### config.mk
export PLATFORM = asap7
export DESIGN_NAME = if_id_pipe_reg_flat
export DESIGN_NICKNAME = d
export VERILOG_FILES = /design/src/rtl/if_id_pipe_reg_if.sv /design/src/rtl/if_id_pipe_reg.sv /design/src/flat_wrapper.sv
export SDC_FILE = /design/constraint.sdc
export NUM_CORES = 1
export LEC_CHECK = 0
export BUFFER_PORTS_ARGS = -buffer_cell BUFx2_ASAP7_75t_R
export CAP_MARGIN = 10
export CORE_AREA = 1 1 21.3 16.4
export CORNER = TC
export DETAILED_ROUTE_END_ITERATION = 8
export DIE_AREA = 0 0 22.3 17.4
export PLACE_DENSITY = 0.64
export SLEW_MARGIN = 20
export SYNTH_ARGS = -nofsm -noshare
export SYNTH_HDL_FRONTEND = slang
export SYNTH_SLANG_ARGS = --single-unit
### constraint.sdc
# times in ps, capacitances in fF
create_clock -name clk -period 811 [get_ports clk]
set_input_delay 121.65 -clock clk [delete_from_list [all_inputs] [get_ports clk]]
set_output_delay 121.65 -clock clk [all_outputs]
set_load 10 [all_outputs]
### src/rtl/if_id_pipe_reg_if.sv
// -----------------------------------------------------------------------------
// if_id_pipe_reg_if
//   Bundles the fetch-side (f_*) and decode-side (D_*) signals of the IF->ID
//   pipeline register.
//
//   Modports:
//     master : the surrounding pipeline. Drives the fetch fields, f_valid,
//              D_stall and D_flush. Observes f_ready and the D_* outputs.
//     slave  : the pipeline register itself. Mirror image of master.
//
//   Signals:
//     f_valid / f_ready                          fetch handshake
//     f_op, f_func, f_rs, f_rt, f_rd, f_valC, f_pc  fetch fields
//     D_stall, D_flush                           decode-stage controls
//     D_valid, D_op, D_func, D_rs, D_rt, D_rd, D_valC, D_pc
//                                                registered decode fields
// -----------------------------------------------------------------------------
interface if_id_pipe_reg_if #(
   parameter int unsigned DATA_W = 32,
   parameter int unsigned PC_W   = 32,
   parameter int unsigned REG_W  = 5
) ();

   // Fetch side
   logic              f_valid;
   logic              f_ready;
   logic [5:0]        f_op;
   logic [5:0]        f_func;
   logic [REG_W-1:0]  f_rs;
   logic [REG_W-1:0]  f_rt;
   logic [REG_W-1:0]  f_rd;
   logic [DATA_W-1:0] f_valC;
   logic [PC_W-1:0]   f_pc;

   // Decode side
   logic              D_stall;
   logic              D_flush;
   logic              D_valid;
   logic [5:0]        D_op;
   logic [5:0]        D_func;
   logic [REG_W-1:0]  D_rs;
   logic [REG_W-1:0]  D_rt;
   logic [REG_W-1:0]  D_rd;
   logic [DATA_W-1:0] D_valC;
   logic [PC_W-1:0]   D_pc;

   modport master (
      output f_valid, f_op, f_func, f_rs, f_rt, f_rd, f_valC, f_pc,
      output D_stall, D_flush,
      input  f_ready,
      input  D_valid, D_op, D_func, D_rs, D_rt, D_rd, D_valC, D_pc
   );

   modport slave (
      input  f_valid, f_op, f_func, f_rs, f_rt, f_rd, f_valC, f_pc,
      input  D_stall, D_flush,
      output f_ready,
      output D_valid, D_op, D_func, D_rs, D_rt, D_rd, D_valC, D_pc
   );

endinterface

### src/rtl/if_id_pipe_reg.sv
// -----------------------------------------------------------------------------
// if_id_pipe_reg
//   Parametrised IF->ID pipeline register with flush (bubble insert) and a
//   1-entry skid buffer. f_ready comes straight from a flop, so a decode stall
//   never propagates combinationally back into fetch.
//
//   Parameters:
//     DATA_W  width of the constant field valC
//     PC_W    width of the PC field
//     REG_W   register-specifier width (rs/rt/rd)
//     CNT_W   perf counter width (exists only when IF_ID_PERF_EN is defined)
//
//   Ports:
//     clk        rising-edge clock
//     rst        asynchronous, active-high reset
//     bus        if_id_pipe_reg_if.slave: fetch handshake + fields in,
//                decode controls in, registered decode fields out
//     stall_cnt  (IF_ID_PERF_EN) cycles a live instruction was held by D_stall
//     flush_cnt  (IF_ID_PERF_EN) flushes that squashed at least one instruction
//
//   Configuration macro:
//     IF_ID_PERF_EN  adds the saturating stall/flush perf counters and CNT_W.
//                    Undefined by default: no counter ports or logic.
//
//   All-zero fields are the NOP encoding, so every empty slot reads as zero.
// -----------------------------------------------------------------------------
module if_id_pipe_reg #(
   parameter int unsigned DATA_W = 32,
   parameter int unsigned PC_W   = 32,
`ifdef IF_ID_PERF_EN
   parameter int unsigned CNT_W  = 16,
`endif
   parameter int unsigned REG_W  = 5
) (
   input  logic                clk,
   input  logic                rst,
`ifdef IF_ID_PERF_EN
   output logic [CNT_W-1:0]    stall_cnt,
   output logic [CNT_W-1:0]    flush_cnt,
`endif
   if_id_pipe_reg_if.slave     bus
);

   // Packed layout of one instruction slot: {op, func, rs, rt, rd, valC, pc}
   localparam int unsigned FW = 12 + 3 * REG_W + DATA_W + PC_W;

   logic [FW-1:0] in_word;

   // Main register (M), visible on D_*
   logic          m_valid_q, m_valid_d;
   logic [FW-1:0] m_q, m_d;

   // Skid entry, catches the transfer accepted while M is held
   logic          skid_valid_q, skid_valid_d;
   logic [FW-1:0] skid_q, skid_d;

   logic accept;
   logic m_load;

   assign in_word = {bus.f_op, bus.f_func, bus.f_rs, bus.f_rt, bus.f_rd,
                     bus.f_valC, bus.f_pc};

   // f_ready is the inverse of a flop: full skid is the only back-pressure
   assign bus.f_ready = ~skid_valid_q;

   assign accept = bus.f_valid & ~skid_valid_q;

   // A stall against an empty M is meaningless, so M keeps loading
   assign m_load = ~bus.D_stall | ~m_valid_q;

   always_comb begin
      m_valid_d    = m_valid_q;
      m_d          = m_q;
      skid_valid_d = skid_valid_q;
      skid_d       = skid_q;

      if (bus.D_flush) begin
         // Squash everything, including this cycle's input
         m_valid_d    = 1'b0;
         m_d          = '0;
         skid_valid_d = 1'b0;
         skid_d       = '0;
      end else if (m_load) begin
         if (skid_valid_q) begin
            // Drain the older skid entry first to keep program order
            m_valid_d    = 1'b1;
            m_d          = skid_q;
            skid_valid_d = accept;
            skid_d       = accept ? in_word : '0;
         end else if (accept) begin
            m_valid_d = 1'b1;
            m_d       = in_word;
         end else begin
            m_valid_d = 1'b0;
            m_d       = '0;
         end
      end else if (accept) begin
         // M held: park the transfer in the skid entry
         skid_valid_d = 1'b1;
         skid_d       = in_word;
      end
   end

   always_ff @(posedge clk or posedge rst) begin
      if (rst) begin
         m_valid_q    <= 1'b0;
         m_q          <= '0;
         skid_valid_q <= 1'b0;
         skid_q       <= '0;
      end else begin
         m_valid_q    <= m_valid_d;
         m_q          <= m_d;
         skid_valid_q <= skid_valid_d;
         skid_q       <= skid_d;
      end
   end

   assign bus.D_valid = m_valid_q;
   assign {bus.D_op, bus.D_func, bus.D_rs, bus.D_rt, bus.D_rd,
           bus.D_valC, bus.D_pc} = m_q;

`ifdef IF_ID_PERF_EN
   logic stall_inc;
   logic flush_inc;

   assign stall_inc = bus.D_stall & m_valid_q & ~bus.D_flush;
   assign flush_inc = bus.D_flush & (m_valid_q | skid_valid_q);

   // Both counters saturate at all-ones rather than wrapping
   always_ff @(posedge clk or posedge rst) begin
      if (rst) begin
         stall_cnt <= '0;
         flush_cnt <= '0;
      end else begin
         if (stall_inc && (stall_cnt != '1)) begin
            stall_cnt <= stall_cnt + 1'b1;
         end
         if (flush_inc && (flush_cnt != '1)) begin
            flush_cnt <= flush_cnt + 1'b1;
         end
      end
   end
`endif

endmodule

### src/flat_wrapper.sv
// flat-port wrapper written by rule: the top's interface ports become plain ports
module if_id_pipe_reg_flat 
#(
   parameter int unsigned DATA_W = 32,
   parameter int unsigned PC_W   = 32,

   parameter int unsigned REG_W  = 5
)
  (clk, rst, bus_f_valid, bus_f_op, bus_f_func, bus_f_rs, bus_f_rt, bus_f_rd, bus_f_valC, bus_f_pc, bus_D_stall, bus_D_flush, bus_f_ready, bus_D_valid, bus_D_op, bus_D_func, bus_D_rs, bus_D_rt, bus_D_rd, bus_D_valC, bus_D_pc);
  if_id_pipe_reg_if #(.DATA_W(DATA_W), .PC_W(PC_W), .REG_W(REG_W)) bus_i ();
  input  logic clk;
  input  logic rst;
  input wire logic [$bits(bus_i.f_valid)-1:0] bus_f_valid;
  input wire logic [$bits(bus_i.f_op)-1:0] bus_f_op;
  input wire logic [$bits(bus_i.f_func)-1:0] bus_f_func;
  input wire logic [$bits(bus_i.f_rs)-1:0] bus_f_rs;
  input wire logic [$bits(bus_i.f_rt)-1:0] bus_f_rt;
  input wire logic [$bits(bus_i.f_rd)-1:0] bus_f_rd;
  input wire logic [$bits(bus_i.f_valC)-1:0] bus_f_valC;
  input wire logic [$bits(bus_i.f_pc)-1:0] bus_f_pc;
  input wire logic [$bits(bus_i.D_stall)-1:0] bus_D_stall;
  input wire logic [$bits(bus_i.D_flush)-1:0] bus_D_flush;
  output wire logic [$bits(bus_i.f_ready)-1:0] bus_f_ready;
  output wire logic [$bits(bus_i.D_valid)-1:0] bus_D_valid;
  output wire logic [$bits(bus_i.D_op)-1:0] bus_D_op;
  output wire logic [$bits(bus_i.D_func)-1:0] bus_D_func;
  output wire logic [$bits(bus_i.D_rs)-1:0] bus_D_rs;
  output wire logic [$bits(bus_i.D_rt)-1:0] bus_D_rt;
  output wire logic [$bits(bus_i.D_rd)-1:0] bus_D_rd;
  output wire logic [$bits(bus_i.D_valC)-1:0] bus_D_valC;
  output wire logic [$bits(bus_i.D_pc)-1:0] bus_D_pc;
  assign bus_i.f_valid = bus_f_valid;
  assign bus_i.f_op = bus_f_op;
  assign bus_i.f_func = bus_f_func;
  assign bus_i.f_rs = bus_f_rs;
  assign bus_i.f_rt = bus_f_rt;
  assign bus_i.f_rd = bus_f_rd;
  assign bus_i.f_valC = bus_f_valC;
  assign bus_i.f_pc = bus_f_pc;
  assign bus_i.D_stall = bus_D_stall;
  assign bus_i.D_flush = bus_D_flush;
  assign bus_f_ready = bus_i.f_ready;
  assign bus_D_valid = bus_i.D_valid;
  assign bus_D_op = bus_i.D_op;
  assign bus_D_func = bus_i.D_func;
  assign bus_D_rs = bus_i.D_rs;
  assign bus_D_rt = bus_i.D_rt;
  assign bus_D_rd = bus_i.D_rd;
  assign bus_D_valC = bus_i.D_valC;
  assign bus_D_pc = bus_i.D_pc;
  if_id_pipe_reg #(.DATA_W(DATA_W), .PC_W(PC_W), .REG_W(REG_W)) u_core (.clk(clk), .rst(rst), .bus(bus_i));
endmodule
# Word level (Yosys, flattened, before mapping)
# Index checks and enable logic that the tools add are counted.
# totals
latchBits	0
in_bits	96
ram_bits	0
mem_bits_ro	0
output_inout_bits	93
memories	0
register_bits	184
# classes
n_mux	16
multipliers	0
n_bitwise	5
n_eq_ne	1
n_reduce_logical	3
n_shift	0
div_mod_pow	0
add_sub_neg	0
magnitude_cmp	0
# ops
cell	n
91-bit 2-to-1 mux	8
1-bit 2-to-1 mux	8
3-bit by 2-bit != test with 1-bit output (second input constant)	1
1-bit NOT	3
3-bit nonzero test	1
2-bit AND reduction	1
2-bit nonzero test	1
1-bit bitwise AND	1
1-bit bitwise OR	1

# Longest topological paths before layout
# Gate-level depths: netlist of the first run.
# logic_depth
ltp_word	6
mapped_depth	5
depth_no_buf	3

# Least setup slack after synthesis of the first run
# No wires, ideal clock.
# synth_path
path_kind	register -> register
from	register u_core.skid_valid_q
to	register u_core.m_q[0]
path_slack_ps	536.2
path_stages_with_launch	5
t_arrival_ps	266.5
t_required_ps	802.6
setup_ps	8.4
period_less_slack_ps	274.8
cell_sequence	DFFASRHQNx1 -> NOR2x1 -> BUFx2 -> AO32x1 -> OA21x2
# synth_via
elab_chain_len	6
# synth_lines
item	line_no	text
start: declaration	if_id_pipe_reg.sv:54	logic skid_valid_q, skid_valid_d;
start signal: assignment	if_id_pipe_reg.sv:113	skid_valid_q <= skid_valid_d;
1-bit NOT	if_id_pipe_reg.sv:66	assign accept = bus.f_valid & ~skid_valid_q;
1-bit bitwise AND	if_id_pipe_reg.sv:66	
91-bit 2-to-1 mux	if_id_pipe_reg.sv:90	end else if (accept) begin
91-bit 2-to-1 mux (*)	if_id_pipe_reg.sv:84	if (skid_valid_q) begin
91-bit 2-to-1 mux (*)	if_id_pipe_reg.sv:83	end else if (m_load) begin
91-bit 2-to-1 mux (*)	if_id_pipe_reg.sv:77	if (bus.D_flush) begin
end signal: assignment	if_id_pipe_reg.sv:112	m_q <= m_d;
end: declaration	if_id_pipe_reg.sv:51	logic [FW-1:0] m_q, m_d;
# Mark *: on every way between the ends. The rest lies on a longest branch, timed or not. The select of a mux whose other input is x is not followed.
# A chain may end at the register's enable or synchronous reset.

# Worst setup path in the final report of the first run
# layout_path
from	input port bus_D_flush
to	register u_core.m_q[21]
# layout_via
elab_chain_len	1
word_cells_on_any_way	2
cone_classes	mux: 1; reduce/logical: 1
# layout_lines
item	line_no	text
start: declaration	flat_wrapper.sv:22	input wire logic [$bits(bus_i.D_flush)-1:0] bus_D_flush;
91-bit 2-to-1 mux / 2-bit nonzero test (equally long branches)	-	
# Parallel ways exist; a longest one is shown, timed or not.

==> reports/results.ini, run 1 <==
[critical_path]
cp-start-kind = primary input
r2r_end = u_core.skid_q[47]
r2r-start = u_core.skid_valid_q
r2r_cells = 4
critPathCapture = u_core.m_q[21]
crit_chain = BUFx5 > NOR2x1 > BUFx3 > AO32x1 > OA21x2
cp-startpoint = bus_D_flush
reg2reg_slack_ps = 406
cp.required_ps = 884
critPathMaxFanout = 86
critPathTopFamily = buffers and inverters
critPathMaxStageDelay_ps = 133
critical_path_class = primary input to flip-flop
cp_data_arrival_time_ps = 520
end_kind = flip-flop
critPathSlowestCell = NOR2x1
cp.depth = 5
critPathBufInv = 2

[clocking]
worstSkewPairLatency_ps = 87
clk_pin_slew_ps = 19
cts_buffers = 17
hold_buffers = 0
cts-resized-gates = 0
clk_path_buf_depth = 2
tritoncts = done
cts-root-buf = BUFx4
postCtsSetupRepairBufs = 0
htreeDepth = 4
cts.sinks = 184

[layout]
final_cells = 1364
area_delta_synth_final_pct = 16.45
fill_cells = 1586
n_antenna_cell = 0
drive_gt1_share_pct = 27.80
final_area_um2 = 159.0
final_core_util_pct = 51.93
layout_commonest_cell = BUFx2
final_nets = 1337
layout_common_cells = BUFx2 (190), INVx1 (184), DFFASRHQNx1 (184), TIEHIx1 (184), AO32x1 (165)

[floorplanning]
dieArea_um2 = 388.0
initial_core_util_pct = 44.60
die_y_um = 17.40
rows = 56
coreArea_um2 = 306.2
io_pins = 189
die_w_um = 22.30

[drt]
drc = 0
num_vias = 10751
wl_m2_um = 1312
antenna_left = 0
top_layer = M5
drtIter0Drc = 364
drt_wl_total_um = 3456
routedWlPerCell_um = 2.534
drt-vias-per-instance = 7.882
drtPass1Iterations = 4
dr_wl_m4_um = 395
wl_m3_um = 1622

[timing]
setup_violations = 0
min_period_ps = 447.7
hold_viol_final = 0
period_share_pct = 55.20
finClkSkew_ps = 6.544
slew_violations = 0
max_clock_freq_mhz = 2234
setup_tns_ps = 0
tightest_slew_ps = 254.7
rsz0062_at_grt = false
slew_headroom_pct = 20.42

[logic_synthesis]
syn_area_per_cell_um2 = 0.1443
synth-seq-cells = 184
netlist_instances = 946
seq_area_frac_synth_pct = 51.08
yosys_warnings = 1
mappedNetlistArea_um2 = 136.5
synthDistinctLibCells = 17

[status]
status = finished clean

[placement]
gp_congestion = 0.5254
dp_hpwl_um = 1922
post-place-cells = 1332
portBuffers = 188
placed_area_um2 = 153.3

[global_route]
grtUsageTotal_pct = 10.68
grt_max_degree = 105
overflow = 0
grt_pass1_vias = 9634
grt_pass1_wl_um = 5323

[job]
cap_violations = 0

[pwr]
leakagePower_nw = 105.9
peakVddDrop_uv = 1261
power_per_cell_area_mw_per_mm2 = 3263

[worst_hold_path]
worst_hold_path_type = primary input to async pin

## how the worst min path moves through the flow
stage | slack [ps] | to | cells after the start
finish | 32 | u_core.m_q[27] | 2
global route | 27 | u_core.m_q[27] | 2
CTS | 51 | u_core.skid_q[16] | 2
detailed placement | 80 | u_core.skid_q[65] | 2
global placement | 80 | u_core.skid_q[65] | 2
floorplan | 78 | u_core.skid_q[65] | 2
## synth_stat cells
master       instances  area (µm²)
AO32x1             165       19.25
BUFx3               11      0.9623
BUFx6f              20       2.916
DFFASRHQNx1        184       69.75
TIEHIx1              1     0.04374
AND3x1               1     0.08748
AO21x1               1     0.08748
BUFx2               78       5.686
OA211x2              1      0.1166
AO32x2              17       2.231
OA21x2              92       9.390
AND4x1               1      0.1021
NOR2x1              93       8.136
AND2x4               1      0.1458
OR4x1               92       9.390
INVx2                2      0.1166
INVx1              186       8.136
## registers in the layout, indices dropped and copies added (netlist names)
register	flops
u_core.m_q	91
u_core.skid_q	91
u_core.bus.D_valid	1
u_core.skid_valid_q	1
## layer usage
metal  vias up  GRT usage [%]
M6           0              0
M3         844          20.44
M7           -              0
M2        5988          25.96
M5           0          2.783
M1        3783              -
M4         136          3.460
## kinds of logic (layout without fill, tap and decap cells)
logic type | after synthesis | count (layout) | synth area share (%)
other | 1 | 184 | 0.03203
AO/OA/AOI/OAI | 276 | 276 | 22.75
buffers and inverters | 297 | 420 | 13.05
AND/OR/NAND/NOR | 188 | 188 | 13.08
flip-flops | 184 | 184 | 51.08
## stage by stage
| step | total power, mW | hold slack, ps | setup WS [ps] |
|---|---|---|---|
| after floorplan | 0.2887 | 77.70 | 186.5 |
| after global placement | 0.3126 | 79.79 | 271.9 |
| after detailed placement | 0.3130 | 79.54 | 272.0 |
| after CTS | 0.5203 | 51.27 | 357.1 |
| after global routing | 0.5340 | 26.61 | 345.0 |
| final | 0.5189 | 31.87 | 363.3 |
## area by class of cell
class / instances / area [µm²] / share of cell area [%]
repair buffers: 202 / 15.85 / 9.967
tie cells: 184 / 8.048 / 5.061
flip-flops and latches: 184 / 69.75 / 43.87
multi-input cells: 464 / 48.95 / 30.78
clock inverters: 6 / 0.4811 / 0.3026
well taps: 112 / 3.266 / 2.054
clock buffers: 24 / 4.345 / 2.732
inverters: 188 / 8.325 / 5.236
## power by group
group          switching, mW  internal [mW]  leakage [nW]
Clock                 0.0974          0.111          6.86
Sequential           0.00504          0.182          27.5
Combinational         0.0864         0.0370          71.6
Total                  0.189          0.330           106
(Power assumes the default switching activity.)
==> run 2: changes to the inputs <==
- clock period: 811 -> 448 ps (I/O delays scaled with it)
==> run 2 against run 1 <==
  * Clock power up 81%
  * Non-clock buffer count grew 79
  * Sequential power up 81%
  * Sequential share of layout area down 1.7 points
  * Wire length increased by 1.8%
  * Flip-flop and latch count unchanged
  * Global-route usage rose by 0.11 points
  * First-iteration DRC count is 2.5% higher
  * Count of clock-buffer cells in the layout did not move
  * Critical endpoint is now u_core.m_q[49]
  * Largest cell class unchanged
  * Largest power group unchanged
==> reports/results.ini, run 2 (synthesis gave the netlist of run 1 again) <==
[pwr]
intPower_mw = 0.6067
comb_power_share_pct = 24.8
switching_share_pct = 36.36
leakagePower_nw = 113.0
power_per_cell_area_mw_per_mm2 = 5764
clkPwrFrac_pct = 39.7
peakVddDrop_uv = 2867
switchingPower_mw = 0.3466
power_frac_seq_pct = 35.4

[drt]
drtIter0Drc = 373
antenna_left = 0
drc = 0
drtPass1Iterations = 4
drt-vias-per-instance = 7.719
num_vias = 11139
drt_wl_total_um = 3519
routedWlPerCell_um = 2.439

[global_route]
grt_pass1_wl_um = 5394
overflow = 0
grt_pass1_vias = 9892
grt_max_degree = 104
grtUsageTotal_pct = 10.79

[floorplanning]
io_pins = 189
die_y_um = 17.40
dieArea_um2 = 388.0
coreArea_um2 = 306.2
rows = 56
die_w_um = 22.30
initial_core_util_pct = 44.60

[timing]
slew_violations = 0
min_period_ps = 320.2
max_clock_freq_mhz = 3123
slew_headroom_pct = 28.74
hold_viol_final = 0
setup_violations = 0
tightest_slew_ps = 228.0
setup_tns_ps = 0
finClkSkew_ps = 6.288
rsz0062_at_grt = false
period_share_pct = 71.47

[layout]
reg_top3 = u_core.m_q (91), u_core.skid_q (91)
n_antenna_cell = 0
layout_commonest_cell = BUFx2
drive_gt1_share_pct = 32.08
final_nets = 1416
area_delta_synth_final_pct = 21.13
layout_common_cells = BUFx2 (263), INVx1 (184), DFFASRHQNx1 (184), TIEHIx1 (184), AO32x1 (165)
final_cells = 1443

[critical_path]
r2r-start = u_core.skid_valid_q
cp-start-kind = flip-flop
critPathMaxFanout = 91
critical_path_class = flip-flop to flip-flop
end_kind = flip-flop
cp_data_arrival_time_ps = 398
cp-startpoint = u_core.skid_valid_q
cp.required_ps = 525
r2r_cells = 4

[placement]
portBuffers = 188
gp_congestion = 0.5313
dp_hpwl_um = 1984
post-place-cells = 1337

[worst_hold_path]
worst_hold_path_type = primary input to async pin

[clocking]
postCtsSetupRepairBufs = 0
clk_pin_slew_ps = 19
cts_buffers = 17
worstSkewPairLatency_ps = 87
tritoncts = done
cts.sinks = 184
clk_path_buf_depth = 2
cts-root-buf = BUFx4
htreeDepth = 4

[job]
cap_violations = 0

[status]
status = finished clean

==> run 2: cell count changes in the layout (fill, tap and decap cells not counted) <==
cell	delta
BUFx2	+73
BUFx24	-1
BUFx6f	+5
INVx4	+1
BUFx3	-1
INVx3	-1
BUFx16f	+2
BUFx10	+1
==> run 2: cell type report <==
cell class / count / area, µm²
clock buffers: 24 / 4.345
tie cells: 184 / 8.048
clock inverters: 6 / 0.4811
multi-input cells: 464 / 48.95
repair buffers: 281 / 22.22
well taps: 112 / 3.266
inverters: 188 / 8.340
fillers: 1670 / 140.8
flip-flops and latches: 184 / 69.75
==> run 2: through the flow <==
stage / instance area [µm²] / total power [mW] / setup WS, ps / hold slack [ps] / utilization [%]
floorplan: 144.6 / 0.5222 / 137.9 / 73.82 / -
global route: 165.4 / 0.9810 / 127.3 / 0.1478 / 54.02
global placement: 154.2 / 0.5676 / 120.9 / 81.35 / 50.35
CTS: 162.3 / 0.9496 / 140.3 / 0.08090 / 53.02
finish: 165.4 / 0.9534 / 127.8 / 2.959 / 54.02
detailed placement: 154.2 / 0.5681 / 120.9 / 82.80 / 50.35
==> run 2: final timing paths <==
| check | endpoint | slack (ps) |
|---|---|---|
| max | u_core.m_q[49] | 128 |
| min | u_core.skid_q[24] | 3 |
| max reg2reg | u_core.m_q[49] | 128 |
| min reg2reg | u_core.skid_q[65] | 83 |
| max in group asynchronous | u_core.m_q[10] | 307 |
| min in group clk | u_core.skid_q[8] | 5 |
==> run 2: worst max-delay path, stage by stage, from the launching register on <==
cell and delay [ps]:
DFFASRHQNx1 84, AND2x4 34, BUFx3 77, AO32x1 67, OA21x2 26
==> run 2: layer usage <==
metal,routed length [µm],vias up,global-route usage (%)
M1,-,3941,-
M2,1320,6141,26.31
M3,1662,931,21.00
M4,428,126,3.272
M5,107,0,2.521
M6,0,0,0
M7,0,-,0
==> run 2: power groups by stage <==
stage               logic [mW]  clock network (mW)  registers (mW)
global route             0.246               0.396           0.339
CTS                      0.230               0.382           0.338
global placement         0.222                   0           0.345
floorplan                0.177                   0           0.345
detailed placement       0.222                   0           0.346
finish                   0.237               0.379           0.338
==> run 2: timing repair <==
| item | 4_1_cts | 5_1_grt |
|---|---|---|
| gates resized for setup | 0 | 0 |
| hold buffers | 46 | 27 |
| endpoints found under the hold margin | 46 | 27 |
==> run 3: changes to the inputs <==
- ABC_AREA: not set -> 1
- CORE_AREA: 1 1 21.3 16.4 -> 1 1 22.7 17.5
- DIE_AREA: 0 0 22.3 17.4 -> 0 0 23.7 18.5
- PLACE_DENSITY: 0.64 -> 0.66
- clock period: 448 -> 290 ps (I/O delays scaled with it)
==> run 3 against run 2 <==
  * Global-route usage is 1.4 points lower
  * Sequential power is 59% higher
  * Die area is 13% higher
  * Flip-flop and latch count stayed put
  * Clock power is 100% higher
  * Area after synthesis is 14% higher
  * Wire length is 5.3% lower
==> reports/results.ini, run 3 <==
[status]
status = finished clean

[layout]
area_delta_synth_final_pct = 21.99
final_nets = 1716
layout_commonest_cell = BUFx2
n_antenna_cell = 0
final_area_um2 = 190.5
final_cells = 1752
reg_top3 = u_core.m_q (91), u_core.skid_q (91)
fill_cells = 1881
layout_common_cells = BUFx2 (285), DFFASRHQNx1 (184), TIEHIx1 (184)
layout.area.seq_um2 = 69.75
drive_gt1_share_pct = 26.78
multi_input_area_um2 = 70.19
final_core_util_pct = 54.31

[pwr]
leakagePower_nw = 143.6
finalPower_mw = 1.711
power_per_cell_area_mw_per_mm2 = 8981
peakVddDrop_uv = 7427

[critical_path]
cp-start-kind = flip-flop
crit_chain = INVx3 > NAND2x2 > NOR2x2 > BUFx6f > AND2x2 > AOI21x1
critPathMaxFanout = 56
end_kind = flip-flop
cp_data_arrival_time_ps = 340
critPathTopFamily = simple AND/OR/NAND/NOR gates
r2r_end = u_core.m_q[25]
critPathMaxStageDelay_ps = 61
critical_path_class = flip-flop to flip-flop
critPathSlowestCell = DFFASRHQNx1
critPathBufInv = 2
cp.required_ps = 347
r2r_cells = 6
reg2reg_slack_ps = 7
r2r-start = u_core.bus.D_valid

[drt]
drc = 0
antenna_left = 0
drtPass1Iterations = 4
drt_wl_total_um = 3334
drt-vias-per-instance = 6.518
drtIter0Drc = 225
routedWlPerCell_um = 1.903
num_vias = 11420

[logic_synthesis]
synthDistinctLibCells = 18
async_reset_ff_share_pct = 100.0
synth_area_leaders = DFFASRHQNx1 (45%), NAND2x1 (10%), OAI21x1 (7.0%)
netlist_instances = 1199
yosys_warnings = 1
synth_area_leader_cell = DFFASRHQNx1
syn_area_per_cell_um2 = 0.1303
mappedNetlistArea_um2 = 156.2
ys_dominant_reg_cell = DFFASRHQNx1
synth-seq-cells = 184
yosysTopAreaCellShare_pct = 44.66
yosys-top-cells-count = DFFASRHQNx1 (184), INVx1 (184), NAND2x1 (183)
seq_area_frac_synth_pct = 44.66

[job]
cap_violations = 0

[global_route]
grt_pass1_wl_um = 5434
grtUsageTotal_pct = 9.442
overflow = 0
grt_pass1_vias = 10932
grt_max_degree = 81

[timing]
final.setup.worst_slack_ps = 6.512
rsz0062_at_grt = false
setup_violations = 0
setup_tns_ps = 0
slew_headroom_pct = 49.15
tightest_slew_ps = 162.7
whs_ps = 6.249
max_clock_freq_mhz = 3527
finClkSkew_ps = 5.922
min_period_ps = 283.5
period_share_pct = 97.75
hold_viol_final = 0
slew_violations = 0

[placement]
gp_congestion = 0.5326
pre_cts_slack_ps = 36.79
placed_area_um2 = 176.8
dp_hpwl_um = 2152
post-place-cells = 1625
portBuffers = 188

[worst_hold_path]
hold_start = bus_f_pc[9]
worst_hold_path_type = primary input to flip-flop
hold_depth = 4
min_to = u_core.m_q[9]

[floorplanning]
die_w_um = 23.70
coreArea_um2 = 350.8
dieArea_um2 = 438.5
rows = 60
die_y_um = 18.50
io_pins = 189
initial_core_util_pct = 44.52

[clocking]
cts-resized-gates = 0
htreeDepth = 4
cts_buffers = 17
cts-root-buf = BUFx8
clk_pin_slew_ps = 15
tritoncts = done
worstSkewPairLatency_ps = 81
clk_path_buf_depth = 2
cts.sinks = 184

## run 3: power breakdown
group          internal, mW  switching, mW
Combinational         0.122          0.285
Sequential            0.513         0.0237
Clock                 0.445          0.321
## run 3: layout make-up
class	count	share of cell area [%]
clock buffers	21	3.114
tie cells	184	4.224
clock inverters	10	0.4438
well taps	120	1.837
multi-input cells	739	36.84
flip-flops and latches	184	36.61
inverters	186	4.354
repair buffers	308	12.58
## run 3: routing by layer
layer	wire length [µm]	track usage, %	part of all wire [%]
M2	1291	22.38	39
M3	1618	18.80	49
M4	305	2.640	9.1
M5	119	2.551	3.6
M6	0	0	0
M7	0	0	0
## run 3: cells by family after synthesis
kind of cell | Yosys count | synth area share, %
buffers and inverters | 275 | 10.37
AOI/OAI and AO/OA | 186 | 13.89
DFF | 184 | 44.66
other | 1 | 0.02801
and+or+nand+nor | 553 | 31.05
## run 3: what timing repair did
item / 4_1_cts / 5_1_grt
hold buffers: 96 / 0
setup buffers: 0 / 0
endpoints found under the hold margin: 156 / 0
## run 3: worst max path at each step
stage,cells after the start,endpoint,startpoint,slack [ps]
floorplan,1,u_core.bus.D_valid,rst,4
global placement,6,u_core.m_q[19],u_core.bus.D_valid,44
detailed placement,6,u_core.m_q[25],u_core.bus.D_valid,37
CTS,5,u_core.m_q[35],u_core.skid_valid_q,34
global route,6,u_core.m_q[25],u_core.bus.D_valid,11
finish,6,u_core.m_q[25],u_core.bus.D_valid,7
## run 3: worst register-to-register path, stage by stage (launching register included)
cell and delay [ps]:
DFFASRHQNx1 61, INVx3 14, NAND2x2 21, NOR2x2 21, BUFx6f 32, AND2x2 98
AOI21x1 14
